This run uses the IHP SG13G2 PDK with a modified .lib file. The gates' delay, capacitance and power values were changed, so the results differ from those of the original IHP SG13G2. The other PDK files (.lef, .gds, wire RC) are unchanged.

--- src/rtl/bin_to_gray_counter.sv ---
// Binary up/down counter with parallel load and a registered Gray-code output.
// A sticky flag records any count step that moves the Gray code by other than one bit.
module bin_to_gray_counter #(
   parameter int WIDTH     = 3,
   parameter int RESET_VAL = 0
) (
   input  logic             clk_in,
   input  logic             rst_n_in,
   input  logic             load_in,
   input  logic [WIDTH-1:0] bin_in,
   input  logic             en_in,
   input  logic             up_in,
   input  logic             clr_err_in,
   output logic [WIDTH-1:0] bin_out,
   output logic [WIDTH-1:0] gray_out,
   output logic             wrap_out,
   output logic             step_err_out
);

   localparam logic [WIDTH-1:0] RST_BIN  = WIDTH'(RESET_VAL);
   localparam logic [WIDTH-1:0] ALL_ONES = {WIDTH{1'b1}};
   localparam logic [WIDTH-1:0] ZERO     = '0;
   localparam logic [WIDTH-1:0] ONE      = WIDTH'(1);

   function automatic logic [WIDTH-1:0] bin2gray(input logic [WIDTH-1:0] b);
      return b ^ (b >> 1);
   endfunction

   function automatic logic is_single_bit(input logic [WIDTH-1:0] v);
      return (v != ZERO) && ((v & (v - ONE)) == ZERO);
   endfunction

   logic [WIDTH-1:0] r_bin;
   logic [WIDTH-1:0] r_gray;
   logic             r_wrap;
   logic             r_err;

   logic [WIDTH-1:0] w_bin_next;
   logic [WIDTH-1:0] w_gray_next;
   logic             w_wrap_next;
   logic             w_count_step;
   logic             w_step_err;

   // Next-state selection: load beats count, count beats hold.
   always_comb begin
      w_bin_next   = r_bin;
      w_wrap_next  = 1'b0;
      w_count_step = 1'b0;
      if (load_in) begin
         w_bin_next = bin_in;
      end else if (en_in) begin
         w_count_step = 1'b1;
         if (up_in) begin
            w_bin_next  = r_bin + ONE;
            w_wrap_next = (r_bin == ALL_ONES);
         end else begin
            w_bin_next  = r_bin - ONE;
            w_wrap_next = (r_bin == ZERO);
         end
      end
      w_gray_next = bin2gray(w_bin_next);
      w_step_err  = w_count_step && !is_single_bit(w_gray_next ^ r_gray);
   end

   // Gray is registered from the next binary value so the output is glitch-free.
   always_ff @(posedge clk_in or negedge rst_n_in) begin
      if (!rst_n_in) begin
         r_bin  <= RST_BIN;
         r_gray <= bin2gray(RST_BIN);
         r_wrap <= 1'b0;
         r_err  <= 1'b0;
      end else begin
         r_bin  <= w_bin_next;
         r_gray <= w_gray_next;
         r_wrap <= w_wrap_next;
         if (w_step_err) begin
            r_err <= 1'b1;
         end else if (clr_err_in) begin
            r_err <= 1'b0;
         end
      end
   end

   assign bin_out      = r_bin;
   assign gray_out     = r_gray;
   assign wrap_out     = r_wrap;
   assign step_err_out = r_err;

endmodule

--- config.mk ---
export PLATFORM = ihp-sg13g2
export DESIGN_NAME = bin_to_gray_counter
export DESIGN_NICKNAME = d
export VERILOG_FILES = /design/src/rtl/bin_to_gray_counter.sv
export SDC_FILE = /design/constraint.sdc
export NUM_CORES = 1
export LEC_CHECK = 0
export BUFFER_PORTS_ARGS = -buffer_cell sg13g2_buf_2
export CORE_AREA = 17 17 80 83
export CTS_BUF_LIST = sg13g2_buf_16
export DETAILED_ROUTE_END_ITERATION = 8
export DIE_AREA = 0 0 97 100
export LIB_FILES = /design/modified/sg13g2_stdcell_typ_1p20V_25C.lib
export PLACE_DENSITY_LB_ADDON = 0.15
export SKIP_CTS_REPAIR_TIMING = 1
export SYNTH_ARGS = -nofsm -noshare
export SYNTH_HDL_FRONTEND = slang
export SYNTH_SLANG_ARGS = --single-unit
--- constraint.sdc ---
create_clock -name clk_in -period 0.8 [get_ports clk_in]
set_input_delay 0.08 -clock clk_in [delete_from_list [all_inputs] [get_ports clk_in]]
set_output_delay 0.08 -clock clk_in [all_outputs]
set_load 0.01 [all_outputs]
--- ihp-sg13g2_excerpts/config.mk ---
# Some lines of ihp-sg13g2/config.mk
# The design's config.mk overrides what is set with ?=.
export DONT_USE_CELLS += \
sg13g2_lgcp_1 \
sg13g2_sighold \
sg13g2_slgcp_1 \
sg13g2_dfrbp_2
export IO_PLACER_V ?= Metal2
export IO_PLACER_H ?= Metal3
export CORE_MARGIN ?= 17.5
export PLACE_DENSITY ?= 0.65
export MIN_ROUTING_LAYER    ?= Metal2
export MAX_ROUTING_LAYER    ?= Metal5
--- ihp-sg13g2_excerpts/tech.lef ---
# Some lines of ihp-sg13g2/lef/sg13g2_tech.lef
LAYER Metal2
  TYPE ROUTING ;
  DIRECTION VERTICAL ;
  PITCH 0.48 ;
  WIDTH 0.20 ;
END Metal2
LAYER Metal3
  TYPE ROUTING ;
  DIRECTION HORIZONTAL ;
  PITCH 0.42 ;
  WIDTH 0.20 ;
END Metal3
LAYER Metal4
  TYPE ROUTING ;
  DIRECTION VERTICAL ;
  PITCH 0.48 ;
  WIDTH 0.20 ;
END Metal4
LAYER Metal5
  TYPE ROUTING ;
  DIRECTION HORIZONTAL ;
  PITCH 0.42 ;
  WIDTH 0.20 ;
END Metal5
# Some lines of ihp-sg13g2/lef/sg13g2_stdcell.lef
SITE CoreSite
  CLASS CORE ;
  SIZE 0.48 BY 3.78 ;
END CoreSite
--- ihp-sg13g2_excerpts/setRC.tcl ---
# Some lines of ihp-sg13g2/setRC.tcl
# kohm/um and pF/um, for estimates until the routed wires are extracted.
set_layer_rc -layer Metal2 -resistance 2.53519E-03 -capacitance 1.69121E-04
set_layer_rc -layer Metal3 -resistance 1.54329E-03 -capacitance 1.82832E-04
set_layer_rc -layer Metal4 -resistance 6.31424E-04 -capacitance 1.66454E-04
set_layer_rc -layer Metal5 -resistance 6.84051E-04 -capacitance 8.57431E-05
set_wire_rc -signal -resistance 2.07259E-03 -capacitance 1.73072E-04
set_wire_rc -clock -resistance 2.48603E-03 -capacitance 1.44812E-04
--- ihp-sg13g2_excerpts/modified/cells.lib ---
/* Modified .lib (not the original IHP SG13G2 values) */
/* Excerpt of the modified library that the flow read. It holds, for a selection of cell families,
   the type with the most total area after synthesis of run 1. It also covers part of the worst
   setup path after layout of run 1. Some of that path's arcs have their delay table, with only the
   index points near the path's slews and loads. Of an arc's conditions, only those that set its
   delay on the path are kept. Further tables are examples, with their first few index points only.
   Other cells, attributes and tables are omitted. */
/* /design/modified/sg13g2_stdcell_typ_1p20V_25C.lib (modified) */
library (sg13g2_stdcell_typ_1p20V_25C) {
  delay_model : table_lookup;
  capacitive_load_unit (1,pf);
  leakage_power_unit : "1pW";
  time_unit : "1ns";
  voltage_unit : "1V";
  input_threshold_pct_fall : 50;
  input_threshold_pct_rise : 50;
  nom_voltage : 1.2;
  output_threshold_pct_fall : 50;
  output_threshold_pct_rise : 50;
  slew_lower_threshold_pct_fall : 20;
  slew_lower_threshold_pct_rise : 20;
  slew_upper_threshold_pct_fall : 80;
  slew_upper_threshold_pct_rise : 80;
  power_lut_template (POWER_7x7ds1) {
    variable_1 : input_transition_time;
    variable_2 : total_output_net_capacitance;
  }
  lu_table_template (TIMING_DELAY_7x7ds1) {
    variable_1 : input_net_transition;
    variable_2 : total_output_net_capacitance;
  }
  power_lut_template (passive_POWER_7x1ds1) {
    variable_1 : input_transition_time;
  }
  cell (sg13g2_a21o_1) {
    area : 12.7008;
    pin (X) {
      direction : "output";
      function : "((A1*A2)+B1)";
      max_capacitance : 0.3;
      timing () {
        related_pin : "A2";
        timing_sense : positive_unate;
        timing_type : combinational;
        when : "!B1";
        cell_rise (TIMING_DELAY_7x7ds1) {
          index_1 ("0.0186, 0.0966");
          index_2 ("0.001, 0.0234");
          values ( \
            "0.065212, 0.119564", \
            "0.0907915, 0.14547" \
          );
        }
      }
    }
    pin (A1) {
      direction : "input";
      capacitance : 0.00323392;
    }
    pin (A2) {
      direction : "input";
      capacitance : 0.00334073;
    }
    pin (B1) {
      direction : "input";
      capacitance : 0.00313164;
    }
  }
  cell (sg13g2_a221oi_1) {
    area : 14.5152;
    cell_leakage_power : 175.22;
    pin (Y) {
      direction : "output";
      function : "!((A1*A2)+(B1*B2)+C1)";
      max_capacitance : 0.3;
      timing () {
        related_pin : "B1";
        timing_sense : negative_unate;
        timing_type : combinational;
        when : "(A1 * !A2 * B2 * !C1)";
        cell_rise (TIMING_DELAY_7x7ds1) {
          index_1 ("0.0186, 0.0966");
          index_2 ("0.001, 0.0234");
          values ( \
            "0.0734854, 0.228099", \
            "0.0940209, 0.250982" \
          );
        }
      }
    }
    pin (A1) {
      direction : "input";
      capacitance : 0.00353019;
    }
    pin (A2) {
      direction : "input";
      capacitance : 0.00357294;
    }
    pin (B1) {
      direction : "input";
      capacitance : 0.00348019;
    }
    pin (B2) {
      direction : "input";
      capacitance : 0.0035945;
    }
    pin (C1) {
      direction : "input";
      capacitance : 0.00339852;
    }
  }
  cell (sg13g2_and2_1) {
    area : 9.072;
    cell_leakage_power : 111.464;
    pin (X) {
      direction : "output";
      function : "(A*B)";
      max_capacitance : 0.3;
      timing () {
        related_pin : "A";
        timing_sense : positive_unate;
        timing_type : combinational;
        cell_rise (TIMING_DELAY_7x7ds1) {
          index_1 ("0.0186, 0.0966, 0.174");
          index_2 ("0.001, 0.0234, 0.039");
          values ( \
            "0.0377896, 0.0769967, 0.101907", \
            "0.0561377, 0.0958996, 0.120767", \
            "0.0681783, 0.108411, 0.133407" \
          );
        }
      }
    }
    pin (A) {
      direction : "input";
      capacitance : 0.00205947;
    }
    pin (B) {
      direction : "input";
      capacitance : 0.00205426;
    }
  }
  cell (sg13g2_buf_8) {
    area : 23.5872;
    cell_leakage_power : 713.471;
    pin (X) {
      direction : "output";
      function : "A";
      max_capacitance : 2.4;
      timing () {
        related_pin : "A";
        timing_sense : positive_unate;
        timing_type : combinational;
        cell_rise (TIMING_DELAY_7x7ds1) {
          index_1 ("0.0186, 0.0966");
          index_2 ("0.001, 0.1872");
          values ( \
            "0.0553117, 0.127424", \
            "0.0927417, 0.166018" \
          );
        }
      }
    }
    pin (A) {
      direction : "input";
      capacitance : 0.00805183;
    }
  }
  cell (sg13g2_dfrbpq_1) {
    area : 48.9888;
    cell_leakage_power : 643.25;
    pin (Q) {
      direction : "output";
      function : "IQ";
      max_capacitance : 0.3;
    }
    pin (CLK) {
      direction : "input";
      capacitance : 0.0026035;
      internal_power () {
        rise_power (passive_POWER_7x1ds1) {
          index_1 ("0.0186, 0.0966");
          values ( \
            "0.0110468, 0.0106605" \
          );
        }
      }
    }
    pin (D) {
      direction : "input";
      capacitance : 0.00133444;
    }
    pin (RESET_B) {
      direction : "input";
      capacitance : 0.00478146;
    }
    ff (IQ,IQN) {
      clear : "RESET_B'";
      clocked_on : "CLK";
      next_state : "D";
    }
  }
  cell (sg13g2_dfrbpq_2) {
    area : 50.8032;
    pin (Q) {
      direction : "output";
      function : "IQ";
      max_capacitance : 0.6;
      timing () {
        related_pin : "CLK";
        timing_sense : non_unate;
        timing_type : rising_edge;
        cell_fall (TIMING_DELAY_7x7ds1) {
          index_1 ("0.0186, 0.0966");
          index_2 ("0.001, 0.0468, 0.078");
          values ( \
            "0.116757, 0.160418, 0.18496", \
            "0.143061, 0.186672, 0.21124" \
          );
        }
      }
    }
    pin (CLK) {
      direction : "input";
      capacitance : 0.00261232;
    }
    pin (D) {
      direction : "input";
      capacitance : 0.00133788;
    }
    pin (RESET_B) {
      direction : "input";
      capacitance : 0.00482288;
    }
    ff (IQ,IQN) {
      clear : "RESET_B'";
      clocked_on : "CLK";
      next_state : "D";
    }
  }
  cell (sg13g2_inv_1) {
    area : 5.4432;
    cell_leakage_power : 63.0032;
    pin (Y) {
      direction : "output";
      function : "!(A)";
      max_capacitance : 0.3;
      timing () {
        related_pin : "A";
        timing_sense : negative_unate;
        timing_type : combinational;
        cell_rise (TIMING_DELAY_7x7ds1) {
          index_1 ("0.0186, 0.0966, 0.174");
          index_2 ("0.001, 0.0234");
          values ( \
            "0.0133671, 0.055183", \
            "0.0258917, 0.0827964", \
            "0.0321485, 0.10467" \
          );
        }
      }
    }
    pin (A) {
      direction : "input";
      capacitance : 0.00341227;
    }
  }
  cell (sg13g2_mux2_1) {
    area : 18.144;
    cell_leakage_power : 344.875;
    pin (X) {
      direction : "output";
      function : "(!S*A0)+(S*A1)";
      max_capacitance : 0.3;
      timing () {
        related_pin : "A0";
        timing_sense : positive_unate;
        timing_type : combinational;
        cell_rise (TIMING_DELAY_7x7ds1) {
          index_1 ("0.0186, 0.0966, 0.174");
          index_2 ("0.001, 0.0234");
          values ( \
            "0.0466575, 0.0883638", \
            "0.0676308, 0.109534", \
            "0.081903, 0.124333" \
          );
        }
      }
    }
    pin (A0) {
      direction : "input";
      capacitance : 0.00239127;
    }
    pin (A1) {
      direction : "input";
      capacitance : 0.00248076;
    }
    pin (S) {
      direction : "input";
      capacitance : 0.00434327;
    }
  }
  cell (sg13g2_nand2_1) {
    area : 7.2576;
    cell_leakage_power : 79.6207;
    pin (Y) {
      direction : "output";
      function : "!(A*B)";
      max_capacitance : 0.3;
    }
    pin (A) {
      direction : "input";
      capacitance : 0.00251076;
    }
    pin (B) {
      direction : "input";
      capacitance : 0.00259096;
    }
  }
  cell (sg13g2_nand3b_1) {
    area : 12.7008;
    pin (Y) {
      direction : "output";
      function : "!(!A_N*B*C)";
      max_capacitance : 0.3;
      timing () {
        related_pin : "C";
        timing_sense : negative_unate;
        timing_type : combinational;
        cell_fall (TIMING_DELAY_7x7ds1) {
          index_1 ("0.0186, 0.0966");
          index_2 ("0.001, 0.0234");
          values ( \
            "0.0554159, 0.180606", \
            "0.078404, 0.208795" \
          );
        }
      }
    }
    pin (A_N) {
      direction : "input";
      capacitance : 0.00193363;
    }
    pin (B) {
      direction : "input";
      capacitance : 0.00258659;
    }
    pin (C) {
      direction : "input";
      capacitance : 0.00260116;
    }
  }
  cell (sg13g2_nor2b_1) {
    area : 9.072;
    cell_leakage_power : 131.561;
    pin (Y) {
      direction : "output";
      function : "!(A+!B_N)";
      max_capacitance : 0.3;
      timing () {
        related_pin : "B_N";
        timing_sense : positive_unate;
        timing_type : combinational;
        cell_fall (TIMING_DELAY_7x7ds1) {
          index_1 ("0.0966, 0.174");
          index_2 ("0.001, 0.0234");
          values ( \
            "0.0563175, 0.0899719", \
            "0.0689629, 0.103216" \
          );
        }
      }
      internal_power () {
        related_pin : "B_N";
        rise_power (POWER_7x7ds1) {
          index_1 ("0.0186, 0.0966, 0.174");
          index_2 ("0.001, 0.0234");
          values ( \
            "0.00397291, 0.00412521", \
            "0.0038822, 0.00407714", \
            "0.00385183, 0.00403088" \
          );
        }
      }
    }
    pin (A) {
      direction : "input";
      capacitance : 0.00242649;
    }
    pin (B_N) {
      direction : "input";
      capacitance : 0.00188072;
    }
  }
  cell (sg13g2_o21ai_1) {
    area : 9.072;
    cell_leakage_power : 132.972;
    pin (Y) {
      direction : "output";
      function : "!((A1+A2)*B1)";
      max_capacitance : 0.3;
      timing () {
        related_pin : "A1";
        timing_sense : negative_unate;
        timing_type : combinational;
        cell_rise (TIMING_DELAY_7x7ds1) {
          index_1 ("0.0186, 0.0966, 0.174");
          index_2 ("0.001, 0.0234, 0.039");
          values ( \
            "0.0374312, 0.125231, 0.185351", \
            "0.053395, 0.143378, 0.203656", \
            "0.063775, 0.158908, 0.219407" \
          );
        }
      }
    }
    pin (A1) {
      direction : "input";
      capacitance : 0.0034727;
    }
    pin (A2) {
      direction : "input";
      capacitance : 0.00344082;
    }
    pin (B1) {
      direction : "input";
      capacitance : 0.00330592;
    }
  }
  cell (sg13g2_or2_2) {
    area : 10.8864;
    cell_leakage_power : 221.917;
    pin (X) {
      direction : "output";
      function : "(A+B)";
      max_capacitance : 0.6;
      timing () {
        related_pin : "A";
        timing_sense : positive_unate;
        timing_type : combinational;
        cell_rise (TIMING_DELAY_7x7ds1) {
          index_1 ("0.0186, 0.0966, 0.174");
          index_2 ("0.001, 0.0468");
          values ( \
            "0.0419438, 0.0870578", \
            "0.0681169, 0.113715", \
            "0.0859963, 0.132944" \
          );
        }
      }
    }
    pin (A) {
      direction : "input";
      capacitance : 0.00235785;
    }
    pin (B) {
      direction : "input";
      capacitance : 0.00219228;
    }
  }
  cell (sg13g2_xnor2_1) {
    area : 14.5152;
    cell_leakage_power : 233.72;
    pin (Y) {
      direction : "output";
      function : "!(A^B)";
      max_capacitance : 0.3;
      timing () {
        related_pin : "A";
        timing_sense : positive_unate;
        timing_type : combinational;
        when : "B";
        cell_fall (TIMING_DELAY_7x7ds1) {
          index_1 ("0.0186, 0.0966");
          index_2 ("0.001, 0.0234");
          values ( \
            "0.0476993, 0.112527", \
            "0.0715118, 0.136475" \
          );
        }
      }
      internal_power () {
        related_pin : "B";
        rise_power (POWER_7x7ds1) {
          index_1 ("0.0186, 0.0966, 0.174");
          index_2 ("0.001, 0.0234");
          values ( \
            "0.00811375, 0.00808003", \
            "0.00776982, 0.00793062", \
            "0.00777551, 0.00794484" \
          );
        }
      }
    }
    pin (A) {
      direction : "input";
      capacitance : 0.00635262;
    }
    pin (B) {
      direction : "input";
      capacitance : 0.00574979;
    }
  }
}
# results with the modified .lib
* Use of the excerpt's cells after synthesis of run 1
Instances and area:
- dfrbpq_1 | number 7, area of all instances 342.9 um2
- xnor2_1 | number 5, area of all instances 72.6 um2
- nor2b_1 | number 7, area of all instances 63.5 um2
- a221oi_1 | number 3, area of all instances 43.5 um2
- nand2_1 | number 4, area of all instances 29.0 um2
- and2_1 | number 3, area of all instances 27.2 um2
- o21ai_1 | number 3, area of all instances 27.2 um2
- a21o_1 | number 2, area of all instances 25.4 um2
- nand3b_1 | number 2, area of all instances 25.4 um2
- buf_8 | number 1, area of all instances 23.6 um2
- mux2_1 | number 1, area of all instances 18.1 um2
- inv_1 | number 3, area of all instances 16.3 um2
- or2_2 | number 1, area of all instances 10.9 um2
- other types (9) | number 14, area of all instances 148.7 um2
- total | number 56, area of all instances 874.5 um2

* Cell delays on the worst setup path of the routed design of run 1
Extracted parasitics: loads include the wires, and delays are computed at the effective capacitance, not at the whole load.
Launch: path type flip-flop to flip-flop, launch clock arrival 0.1144 ns
Arc by arc:
- dfrbpq_2 | timing arc CLK->Q, edge in and out rise->fall, wire delay to the input 0.0000 ns, input transition 0.0179 ns, fanout 6, load 0.0292 pF, cell delay 0.1432 ns
- xnor2_1 | timing arc A->Y, edge in and out fall->fall, wire delay to the input 0.0003 ns, input transition 0.0401 ns, fanout 2, load 0.0072 pF, cell delay 0.0721 ns
- nand3_1 | timing arc B->Y, edge in and out fall->rise, wire delay to the input 0.0001 ns, input transition 0.0414 ns, fanout 1, load 0.0034 pF, cell delay 0.0413 ns
- nand3b_1 | timing arc C->Y, edge in and out rise->fall, wire delay to the input 0.0000 ns, input transition 0.0319 ns, fanout 5, load 0.0164 pF, cell delay 0.1460 ns
- nor2b_1 | timing arc B_N->Y, edge in and out fall->fall, wire delay to the input 0.0003 ns, input transition 0.1452 ns, fanout 1, load 0.0054 pF, cell delay 0.0709 ns
- a221oi_1 | timing arc B1->Y, edge in and out fall->rise, wire delay to the input 0.0000 ns, input transition 0.0217 ns, fanout 1, load 0.0042 pF, cell delay 0.0961 ns
- a21o_1 | timing arc A2->X, edge in and out rise->rise, wire delay to the input 0.0000 ns, input transition 0.0920 ns, fanout 1, load 0.0025 pF, cell delay 0.0929 ns
At the end point: arrival time 0.7775 ns, data required time 0.8351 ns, path slack 0.0576 ns

# results with the modified .lib
==> implementation parameters, run 1 <==
Parameter                              Value

Status
  Status ... finished, final reports clean

Drt
  Wire length on Metal3 ... 657 um
  Detail-routed via count per cell ... 5.19
  Metal4 Routed Length ... 0 um
  Via total after detailed routing ... 405
  Count of unresolved DRC violations after routing ... 0
  Antenna-violating nets left ... 0
  Routed wire length ... 1.61 mm
  Number of optimization iterations in the first detailed-route pass ... 2
  Detailed-route wire length per cell ... 20.6 um
  Number of DRC markers after the initial detailed-route iteration ... 18
  Wire length on Metal2 ... 948 um

Synthesis
  Number of different library cells in the post-synthesis netlist ... 22
  Syn Area/Cell ... 15.6 um^2
  Flop and latch count out of synthesis ... 7
  Yosys top cell by area ... dfrbpq_1
  Cell count after synthesis ... 56
  Ys flop type ... dfrbpq_1
  Top cell type's share of synthesized area ... 39.2%
  Mapped Nets ... 65
  Sequential share of the synthesized area ... 39.2%
  Synth warn ... 1
  Total standard cell area after synthesis ... 875 um^2
  Ranking of synthesized cells by area ... dfrbpq_1 39%, xnor2_1 8.3%, nor2b_1 7.3%, a221oi_1 5.0%, xor2_1 5.0%
  Most common library cells after synthesis ... 7 x dfrbpq_1, 7 x nor2b_1, 5 x xnor2_1

Floorplan
  Vertical die dimension ... 100 um
  Placement Rows ... 16
  Number of I/O pins ... 17
  Number of tapcells ... 0
  Std-Cell Core Area ... 0.00377 mm^2
  Horizontal extent of the die ... 97 um
  Effective utilization at floorplan ... 23.2%
  Die footprint ... 0.00970 mm^2

Place
  Sum of net half-perimeters after detailed placement ... 1.34 mm
  Port Buffers ... 16
  Pre-CTS setup slack ... 0.0114 ns
  Weighted congestion reported at the end of routability-driven placement ... 0.456

Critical path
  Worst endpoint required time ... 0.84 ns
  Type of the worst setup path ... reg2reg
  Startpoint of the worst-slack reg-to-reg timing path ... bin_out[0]
  Data arrival time at the worst-slack endpoint ... 0.78 ns
  Startpoint of the worst setup timing path ... bin_out[0]
  Category of the worst setup path launch point ... flip-flop
  Category of the worst setup path capture point ... flip-flop
  Worst-path maximum fanout ... 6

CTS
  CTS buffer count ... 3
  Number of sinks driven by the clock tree ... 7
  Clock tree from TritonCTS ... done
  CTS Buffer Depth ... 2
  H-tree levels ... 1
  Root buffer cell ... buf_16
  Worst-path clk slew ... 0.02 ns
  Clock latency on the worst-skew pair ... 0.11 ns

Timing
  Total of endpoints with negative setup slack in the final report ... 0
  Final hold violation count ... 0
  F_max ... 1350 MHz
  Actual slew at the worst max-slew pin ... 0.145 ns
  Pins over their fanout limit ... 0
  Setup repair after global routing missed its margin ... yes
  Headroom to the max-slew limit ... 94.2%
  Final period demand of the worst path ... 0.742 ns
  Final Max Tran Viols ... 0
  Final critical-path setup slack ... 0.0576 ns
  Setup TNS ... 0 ns
  Max Clock Skew ... 0.0000941 ns
  Final worst-path cycle share ... 92.8%

Hold path
  HP Start ... clr_err_in
  Class of the most critical hold timing path ... in2reg

Final layout
  Share of final-layout standard cells stronger than drive strength 1 ... 29.5%
  Number of antenna diodes ... 0
  Layout overhead on the synthesized area ... 32.4%
  Final layout net count ... 88

Power
  Leakage dissipation ... 185 nW
  Peak supply drop ... 5.38 mV
  Total power per unit cell area ... 1420 mW/mm^2

Run
  Max-cap violation count ... 0

Global route
  Largest net degree at the start of global routing ... 9
  Initial antenna violation count ... 0
  Global-route total usage across every layer ... 2.54%
  Global-route wire length before repair ... 2.56 mm
  Number of global-route vias before repair ... 423
  Overflow left after global routing ... 0
-- power by group --
part	internal, mW	switching [mW]	total, mW
Sequential	0.564	0.0359	0.600
Clock	0.581	0.122	0.703
Combinational	0.199	0.146	0.345
Total	1.34	0.304	1.65
-- layer usage --
| metal | vias up | global-route usage, % | part of all wire [%] |
|---|---|---|---|
| Metal1 | 238 | - | - |
| Metal2 | 167 | 6.87 | 59 |
| Metal3 | 0 | 3.76 | 41 |
| Metal4 | 0 | 0 | 0 |
| Metal5 | - | 0 | 0 |
-- final cells by class --
type | instances | area (um^2)
flip-flops and latches | 7 | 347
clock buffers | 3 | 136
clock inverters | 1 | 5.44
multi-input cells | 43 | 470
fillers | 261 | 2620
repair buffers | 21 | 183
inverters | 3 | 16.3
-- metrics by stage --
stage	cell area [um^2]	instances	utilization, %	power (mW)	hold slack (ns)
after detailed placement	1010	73	26.6	0.948	0.232
after global routing	1160	78	30.7	1.72	0.122
final	1160	78	30.7	1.65	0.110
after CTS	1150	77	30.4	1.66	0.110
after global placement	1010	73	26.6	0.951	0.228
after floorplan	875	56	-	0.840	0.148
-- final timing paths --
kind                                 to  slack [ns]  depth (start not counted)
setup / recovery           step_err_out        0.06                          6
hold / removal             step_err_out        0.11                          3
setup reg to reg           step_err_out        0.06                          6
hold reg to reg            step_err_out        0.23                          2
max in group asynchronous      wrap_out        0.62                          1
min in group asynchronous    bin_out[1]        0.16                          1
-- cell families after synthesis --
logic type      Yosys count  synth area share (%)
flops                     7                  39.2
mux                       1                  2.07
compound gates           10                  13.3
xor+xnor                  8                  13.3
buf+inv                   6                  7.05
simple gates             24                  25.1
-- cells in the final DEF (no fill, tap or decap) --
cell,Yosys,final
xnor2_1,5,5
nand3_1,2,2
a221oi_1,3,3
nor2_1,3,3
a21oi_1,1,1
and4_1,1,1
dfrbpq_1,7,5
or2_2,1,1
and2_1,3,3
buf_2,0,17
a22oi_1,1,1
nand3b_1,2,2
buf_16,0,3
o21ai_1,3,3
xor2_1,3,3
nor2b_1,7,7
mux2_1,1,1
nand2b_1,1,1
a21o_1,2,2
dfrbpq_2,0,2
inv_1,3,4
buf_1,1,4
nand2_1,4,4
-- critical path: stages, from the launching register on --
cell	delay, ns
dfrbpq_2	0.14
xnor2_1	0.07
nand3_1	0.04
nand3b_1	0.15
nor2b_1	0.07
a221oi_1	0.10
a21o_1	0.09
-- flip-flops by register name, summed over array words and instances, names as in the netlist --
signal,flops
gray_out,2
step_err_out,1
wrap_out,1
bin_out,3
(Power assumes the default switching activity.)
==> inputs of run 2 (changes only) <==
==> constraint.sdc (replaced) <==
create_clock -name clk_in -period 0.8 [get_ports clk_in]
set_input_delay 0.12 -clock clk_in [delete_from_list [all_inputs] [get_ports clk_in]]
set_output_delay 0.12 -clock clk_in [all_outputs]
set_load 0.01 [all_outputs]
# results with the modified .lib
==> run 2 against run 1 <==
Compared with the run above:
- non-clock buffer count grew 4
- final area rose by 3.1%
- worst hold slack gained 0.038 ns
- combinational power rose by 4%
- wire length increased by 3.9%
- sequential cell count unchanged
- highest routed layer is now Metal4
==> implementation parameters, run 2 (same netlist as run 1, synthesis figures left out) <==
Parameter                              Value

Place
  Weighted congestion reported at the end of routability-driven placement ... 0.457
  Sum of net half-perimeters after detailed placement ... 1.37 mm
  Port Buffers ... 16
  Placed insts ... 77
  Pre-CTS setup slack ... -0.0354 ns

CTS
  Clock latency on the worst-skew pair ... 0.12 ns
  Root buffer cell ... buf_16
  CTS Buffer Depth ... 2
  H-tree levels ... 1
  Worst-path clk slew ... 0.02 ns
  Clock tree from TritonCTS ... done
  Number of sinks driven by the clock tree ... 7
  CTS buffer count ... 3

Critical path
  FF-to-FF setup slack ... 0.06 ns
  Critical path buffers and inverters ... 0
  Cell with the biggest individual delay on the critical path ... dfrbpq_2
  Type of the worst setup path ... reg2reg
  Crit path max-delay family ... compound AO/OA/AOI/OAI gates
  Worst endpoint required time ... 0.84 ns
  Category of the worst setup path launch point ... flip-flop
  Largest stage delay, worst path ... 0.15 ns
  Data arrival time at the worst-slack endpoint ... 0.78 ns
  Category of the worst setup path capture point ... flip-flop
  CP Cell Sequence ... nor2_1, a21o_1, a221oi_1, xnor2_1, mux2_1, a21o_1
  Most used cell along the critical path ... a21o_1
  Worst-path maximum fanout ... 6

Global route
  Global-route total usage across every layer ... 2.82%
  Number of global-route vias before repair ... 448
  Largest net degree at the start of global routing ... 9
  Global-route wire length before repair ... 2.79 mm
  Initial antenna violation count ... 0
  Overflow left after global routing ... 0

Timing
  Pins over their fanout limit ... 0
  Actual slew at the worst max-slew pin ... 0.119 ns
  Headroom to the max-slew limit ... 95.2%
  Max Clock Skew ... 0.000463 ns
  Total of endpoints with negative setup slack in the final report ... 0
  Final hold violation count ... 0
  F_max ... 1350 MHz
  Final Max Tran Viols ... 0
  Final period demand of the worst path ... 0.740 ns
  Final critical-path setup slack ... 0.0600 ns
  Setup repair after global routing missed its margin ... yes
  Final worst-path cycle share ... 92.5%

Floorplan
  Vertical die dimension ... 100 um
  Placement Rows ... 16
  Number of I/O pins ... 17
  Std-Cell Core Area ... 0.00377 mm^2
  Die footprint ... 0.00970 mm^2
  Effective utilization at floorplan ... 23.2%
  Number of tapcells ... 0
  Horizontal extent of the die ... 97 um

Drt
  Number of DRC markers after the initial detailed-route iteration ... 9
  Count of unresolved DRC violations after routing ... 0
  Detail-routed via count per cell ... 5.20
  Wire length on Metal3 ... 706 um
  Via total after detailed routing ... 426
  Routed wire length ... 1.67 mm
  Antenna-violating nets left ... 0
  Metal4 Routed Length ... 9 um
  Number of optimization iterations in the first detailed-route pass ... 4
  Detailed-route wire length per cell ... 20.3 um
  Wire length on Metal2 ... 953 um

Final layout
  Final core occ ... 31.6%
  Most common library cell in the layout ignoring fill and taps ... buf_2
  Final layout net count ... 92
  Max FFs per register ... 3
  Share of final-layout standard cells stronger than drive strength 1 ... 29.3%
  Number of antenna diodes ... 0
  Final standard cell count with taps included and fillers excluded ... 82
  Layout overhead on the synthesized area ... 36.5%
  Leading cell types in the layout, fill and taps excluded ... 17 x buf_2, 7 x nor2b_1, 7 x buf_1, 5 x xnor2_1, 5 x dfrbpq_1

Hold path
  Class of the most critical hold timing path ... in2reg

Run
  Max-cap violation count ... 0

Power
  Leakage dissipation ... 182 nW
  Peak supply drop ... 3.40 mV
  Total power per unit cell area ... 1400 mW/mm^2
  Total Power Consumption ... 1.67 mW

Status
  Status ... finished, final reports clean
==> run 2: cell types whose count changed in the layout (fill, tap and decap cells not counted), sizes merged <==
cell and change:
buf +4
==> run 2: worst reg2reg max path, stage delays in order (launching register included) <==
cell and delay, ns:
dfrbpq_2 0.15, nor2_1 0.04, a21o_1 0.09, a221oi_1 0.13
xnor2_1 0.08, mux2_1 0.10, a21o_1 0.07
==> run 2: worst paths after layout <==
check	cells past startpoint	end	from
hold reg to reg	2	step_err_out	step_err_out
setup / recovery	6	step_err_out	bin_out[0]
min in group asynchronous	1	gray_out[1]	rst_n_in
hold / removal	3	step_err_out	clr_err_in
setup reg to reg	6	step_err_out	bin_out[0]
max in group asynchronous	1	bin_out[1]	rst_n_in
==> run 2: per-layer routing <==
metal   track usage (%)  share of wire, %  up-vias
Metal1                -                 -      245
Metal2             7.57                57      179
Metal3             4.22                42        2
Metal4                0              0.54        0
Metal5                0                 0        -
==> run 2: area by class of cell <==
| type | instances | area (um^2) |
|---|---|---|
| timing repair buffer | 25 | 220 |
| clock inverter | 1 | 5.44 |
| fill | 265 | 2580 |
| multi-input combinational | 43 | 470 |
| inverter | 3 | 16.3 |
| clock buffer | 3 | 136 |
| sequential | 7 | 347 |
==> run 2: through the flow <==
stage | setup TNS (ns) | instance area (um^2) | hold WS, ns
2_1_floorplan | 0 | 875 | 0.188
4_1_cts | 0 | 1180 | 0.147
3_3_place_gp | -0.0418 | 1040 | 0.230
5_1_grt | -0.0206 | 1190 | 0.148
6_report | 0 | 1190 | 0.148
3_5_place_dp | -0.0354 | 1040 | 0.229
==> run 2: power by group <==
group	switching, mW	internal [mW]
combinational	0.150	0.209
clock	0.131	0.581
sequential	0.0361	0.564
==> inputs of run 3 (changes only) <==
--- a/config.mk
+++ b/config.mk
@@ -12,6 +12,7 @@
 export DIE_AREA = 0 0 97 100
 export LIB_FILES = /design/modified/sg13g2_stdcell_typ_1p20V_25C.lib
 export PLACE_DENSITY_LB_ADDON = 0.15
+export REMOVE_ABC_BUFFERS = 1
 export SKIP_CTS_REPAIR_TIMING = 1
 export SYNTH_ARGS = -nofsm -noshare
 export SYNTH_HDL_FRONTEND = slang
# results with the modified .lib
==> run 3 against run 2 <==
Compared with the run above:
- register-to-register slack is essentially flat
- sequential power grew 0.8%
- sequential cell count unchanged
- sequential share of layout area shrank 0.31 points
- non-clock buffer count unchanged
- total power up 0.73%
- via count rose by 6.8%
- clock-buffer cell count unchanged
- combinational power grew 2%
- final cell count stayed put
- critical path depth unchanged
- global-route usage grew 0.10 points
- critical path type unchanged
==> implementation parameters, run 3 (same netlist as run 1, synthesis figures left out) <==
Parameter                              Value

Critical path
  Cell with the biggest individual delay on the critical path ... dfrbpq_2
  Type of the worst setup path ... reg2reg
  Category of the worst setup path launch point ... flip-flop
  Largest stage delay, worst path ... 0.15 ns
  Worst-path maximum fanout ... 6
  Crit path max-delay family ... compound AO/OA/AOI/OAI gates
  CP Cell Sequence ... nor2_1, a21o_1, a221oi_1, xnor2_1, mux2_1, a21o_1
  Data arrival time at the worst-slack endpoint ... 0.79 ns
  Worst endpoint required time ... 0.84 ns
  Critical path buffers and inverters ... 0
  Category of the worst setup path capture point ... flip-flop
  Most used cell along the critical path ... a21o_1

Final layout
  Post-route cell area ... 0.00121 mm^2
  Layout overhead on the synthesized area ... 38.0%
  Leading cell types in the layout, fill and taps excluded ... 17 x buf_2, 7 x buf_1, 6 x nor2b_1, 5 x xnor2_1, 5 x dfrbpq_1
  Final layout net count ... 92
  Share of final-layout standard cells stronger than drive strength 1 ... 30.5%
  Max FFs per register ... 3
  Most common library cell in the layout ignoring fill and taps ... buf_2
  Final core occ ... 32.0%
  Number of antenna diodes ... 0

Drt
  Antenna-violating nets left ... 0
  Number of optimization iterations in the first detailed-route pass ... 4
  Detailed-route wire length per cell ... 21.7 um
  Metal4 Routed Length ... 3 um
  Wire length on Metal2 ... 1.04 mm
  Count of unresolved DRC violations after routing ... 0
  Number of DRC markers after the initial detailed-route iteration ... 20
  Detail-routed via count per cell ... 5.55
  Wire length on Metal3 ... 733 um
  Via total after detailed routing ... 455
  Routed wire length ... 1.78 mm

Place
  Pre-CTS setup slack ... -0.0337 ns
  Sum of net half-perimeters after detailed placement ... 1.40 mm
  Port Buffers ... 16
  Area of placed instances ... 0.00103 mm^2
  Weighted congestion reported at the end of routability-driven placement ... 0.464

Timing
  Headroom to the max-slew limit ... 94.8%
  Final period demand of the worst path ... 0.753 ns
  Actual slew at the worst max-slew pin ... 0.131 ns
  Final hold violation count ... 0
  F_max ... 1330 MHz
  Setup repair after global routing missed its margin ... yes
  Max Clock Skew ... 0.000258 ns
  Final Max Tran Viols ... 0
  Final critical-path setup slack ... 0.0467 ns
  Worst slack on hold paths ... 0.147 ns
  Final worst-path cycle share ... 94.2%
  Total of endpoints with negative setup slack in the final report ... 0
  Pins over their fanout limit ... 0

Power
  Leakage dissipation ... 183 nW
  Total power per unit cell area ... 1400 mW/mm^2
  Total Power Consumption ... 1.68 mW
  Peak supply drop ... 6.12 mV

CTS
  Number of sinks driven by the clock tree ... 7
  Root buffer cell ... buf_16
  Clock latency on the worst-skew pair ... 0.12 ns
  Clock tree from TritonCTS ... done
  CTS buffer count ... 3
  CTS Buffer Depth ... 2
  Worst-path clk slew ... 0.02 ns
  H-tree levels ... 1

Floorplan
  Vertical die dimension ... 100 um
  Effective utilization at floorplan ... 23.2%
  Placement Rows ... 16
  Number of tapcells ... 0
  Die footprint ... 0.00970 mm^2
  Number of I/O pins ... 17
  Horizontal extent of the die ... 97 um
  Std-Cell Core Area ... 0.00377 mm^2

Global route
  Global-route wire length before repair ... 2.82 mm
  Overflow left after global routing ... 0
  Number of global-route vias before repair ... 467
  Global-route total usage across every layer ... 2.92%
  Largest net degree at the start of global routing ... 9
  Initial antenna violation count ... 0

Run
  Max-cap violation count ... 0

Hold path
  Class of the most critical hold timing path ... in2reg

Status
  Status ... finished, final reports clean
-- run 3: cell types whose count changed in the layout (fill, tap and decap cells not counted) --
cell	delta
buf_8	+1
nor2b_1	-1
nor2b_2	+1
buf_4	-1
-- run 3: final timing paths --
check                             start      endpoint  slack, ns  cells after the start
setup / recovery             bin_out[0]  step_err_out       0.05                      6
hold / removal               clr_err_in  step_err_out       0.15                      3
setup reg to reg             bin_out[0]  step_err_out       0.05                      6
hold reg to reg            step_err_out  step_err_out       0.23                      2
max in group asynchronous      rst_n_in      wrap_out       0.57                      1
min in group asynchronous      rst_n_in    bin_out[0]       0.21                      1
-- run 3: where the power goes --
part | switching (mW) | internal [mW]
Clock | 0.133 | 0.581
Combinational | 0.154 | 0.211
Sequential | 0.0406 | 0.564
-- run 3: per-stage QoR --
stage	instances	TNS (ns)
finish	82	0
global route	82	-0.00701
CTS	79	0
detailed placement	75	-0.0337
global placement	75	-0.0155
floorplan	53	0
-- run 3: metal layers --
layer   track usage [%]  share of wire [%]  vias up
Metal1                -                  -      246
Metal2             7.78                 59      207
Metal3             4.41                 41        2
Metal4                0               0.17        0
Metal5                0                  0        -
-- run 3: worst min-delay path, stage by stage --
cell and delay, ns:
buf_2 0.05, nor2b_1 0.02, a21o_1 0.05
-- run 3: layout make-up --
class / count / area [um^2]
Inverter: 3 / 16.3
Timing Repair Buffer: 25 / 229
Clock inverter: 1 / 5.44
Fill cell: 261 / 2570
Multi-Input combinational cell: 43 / 474
Clock buffer: 3 / 136
Sequential cell: 7 / 347
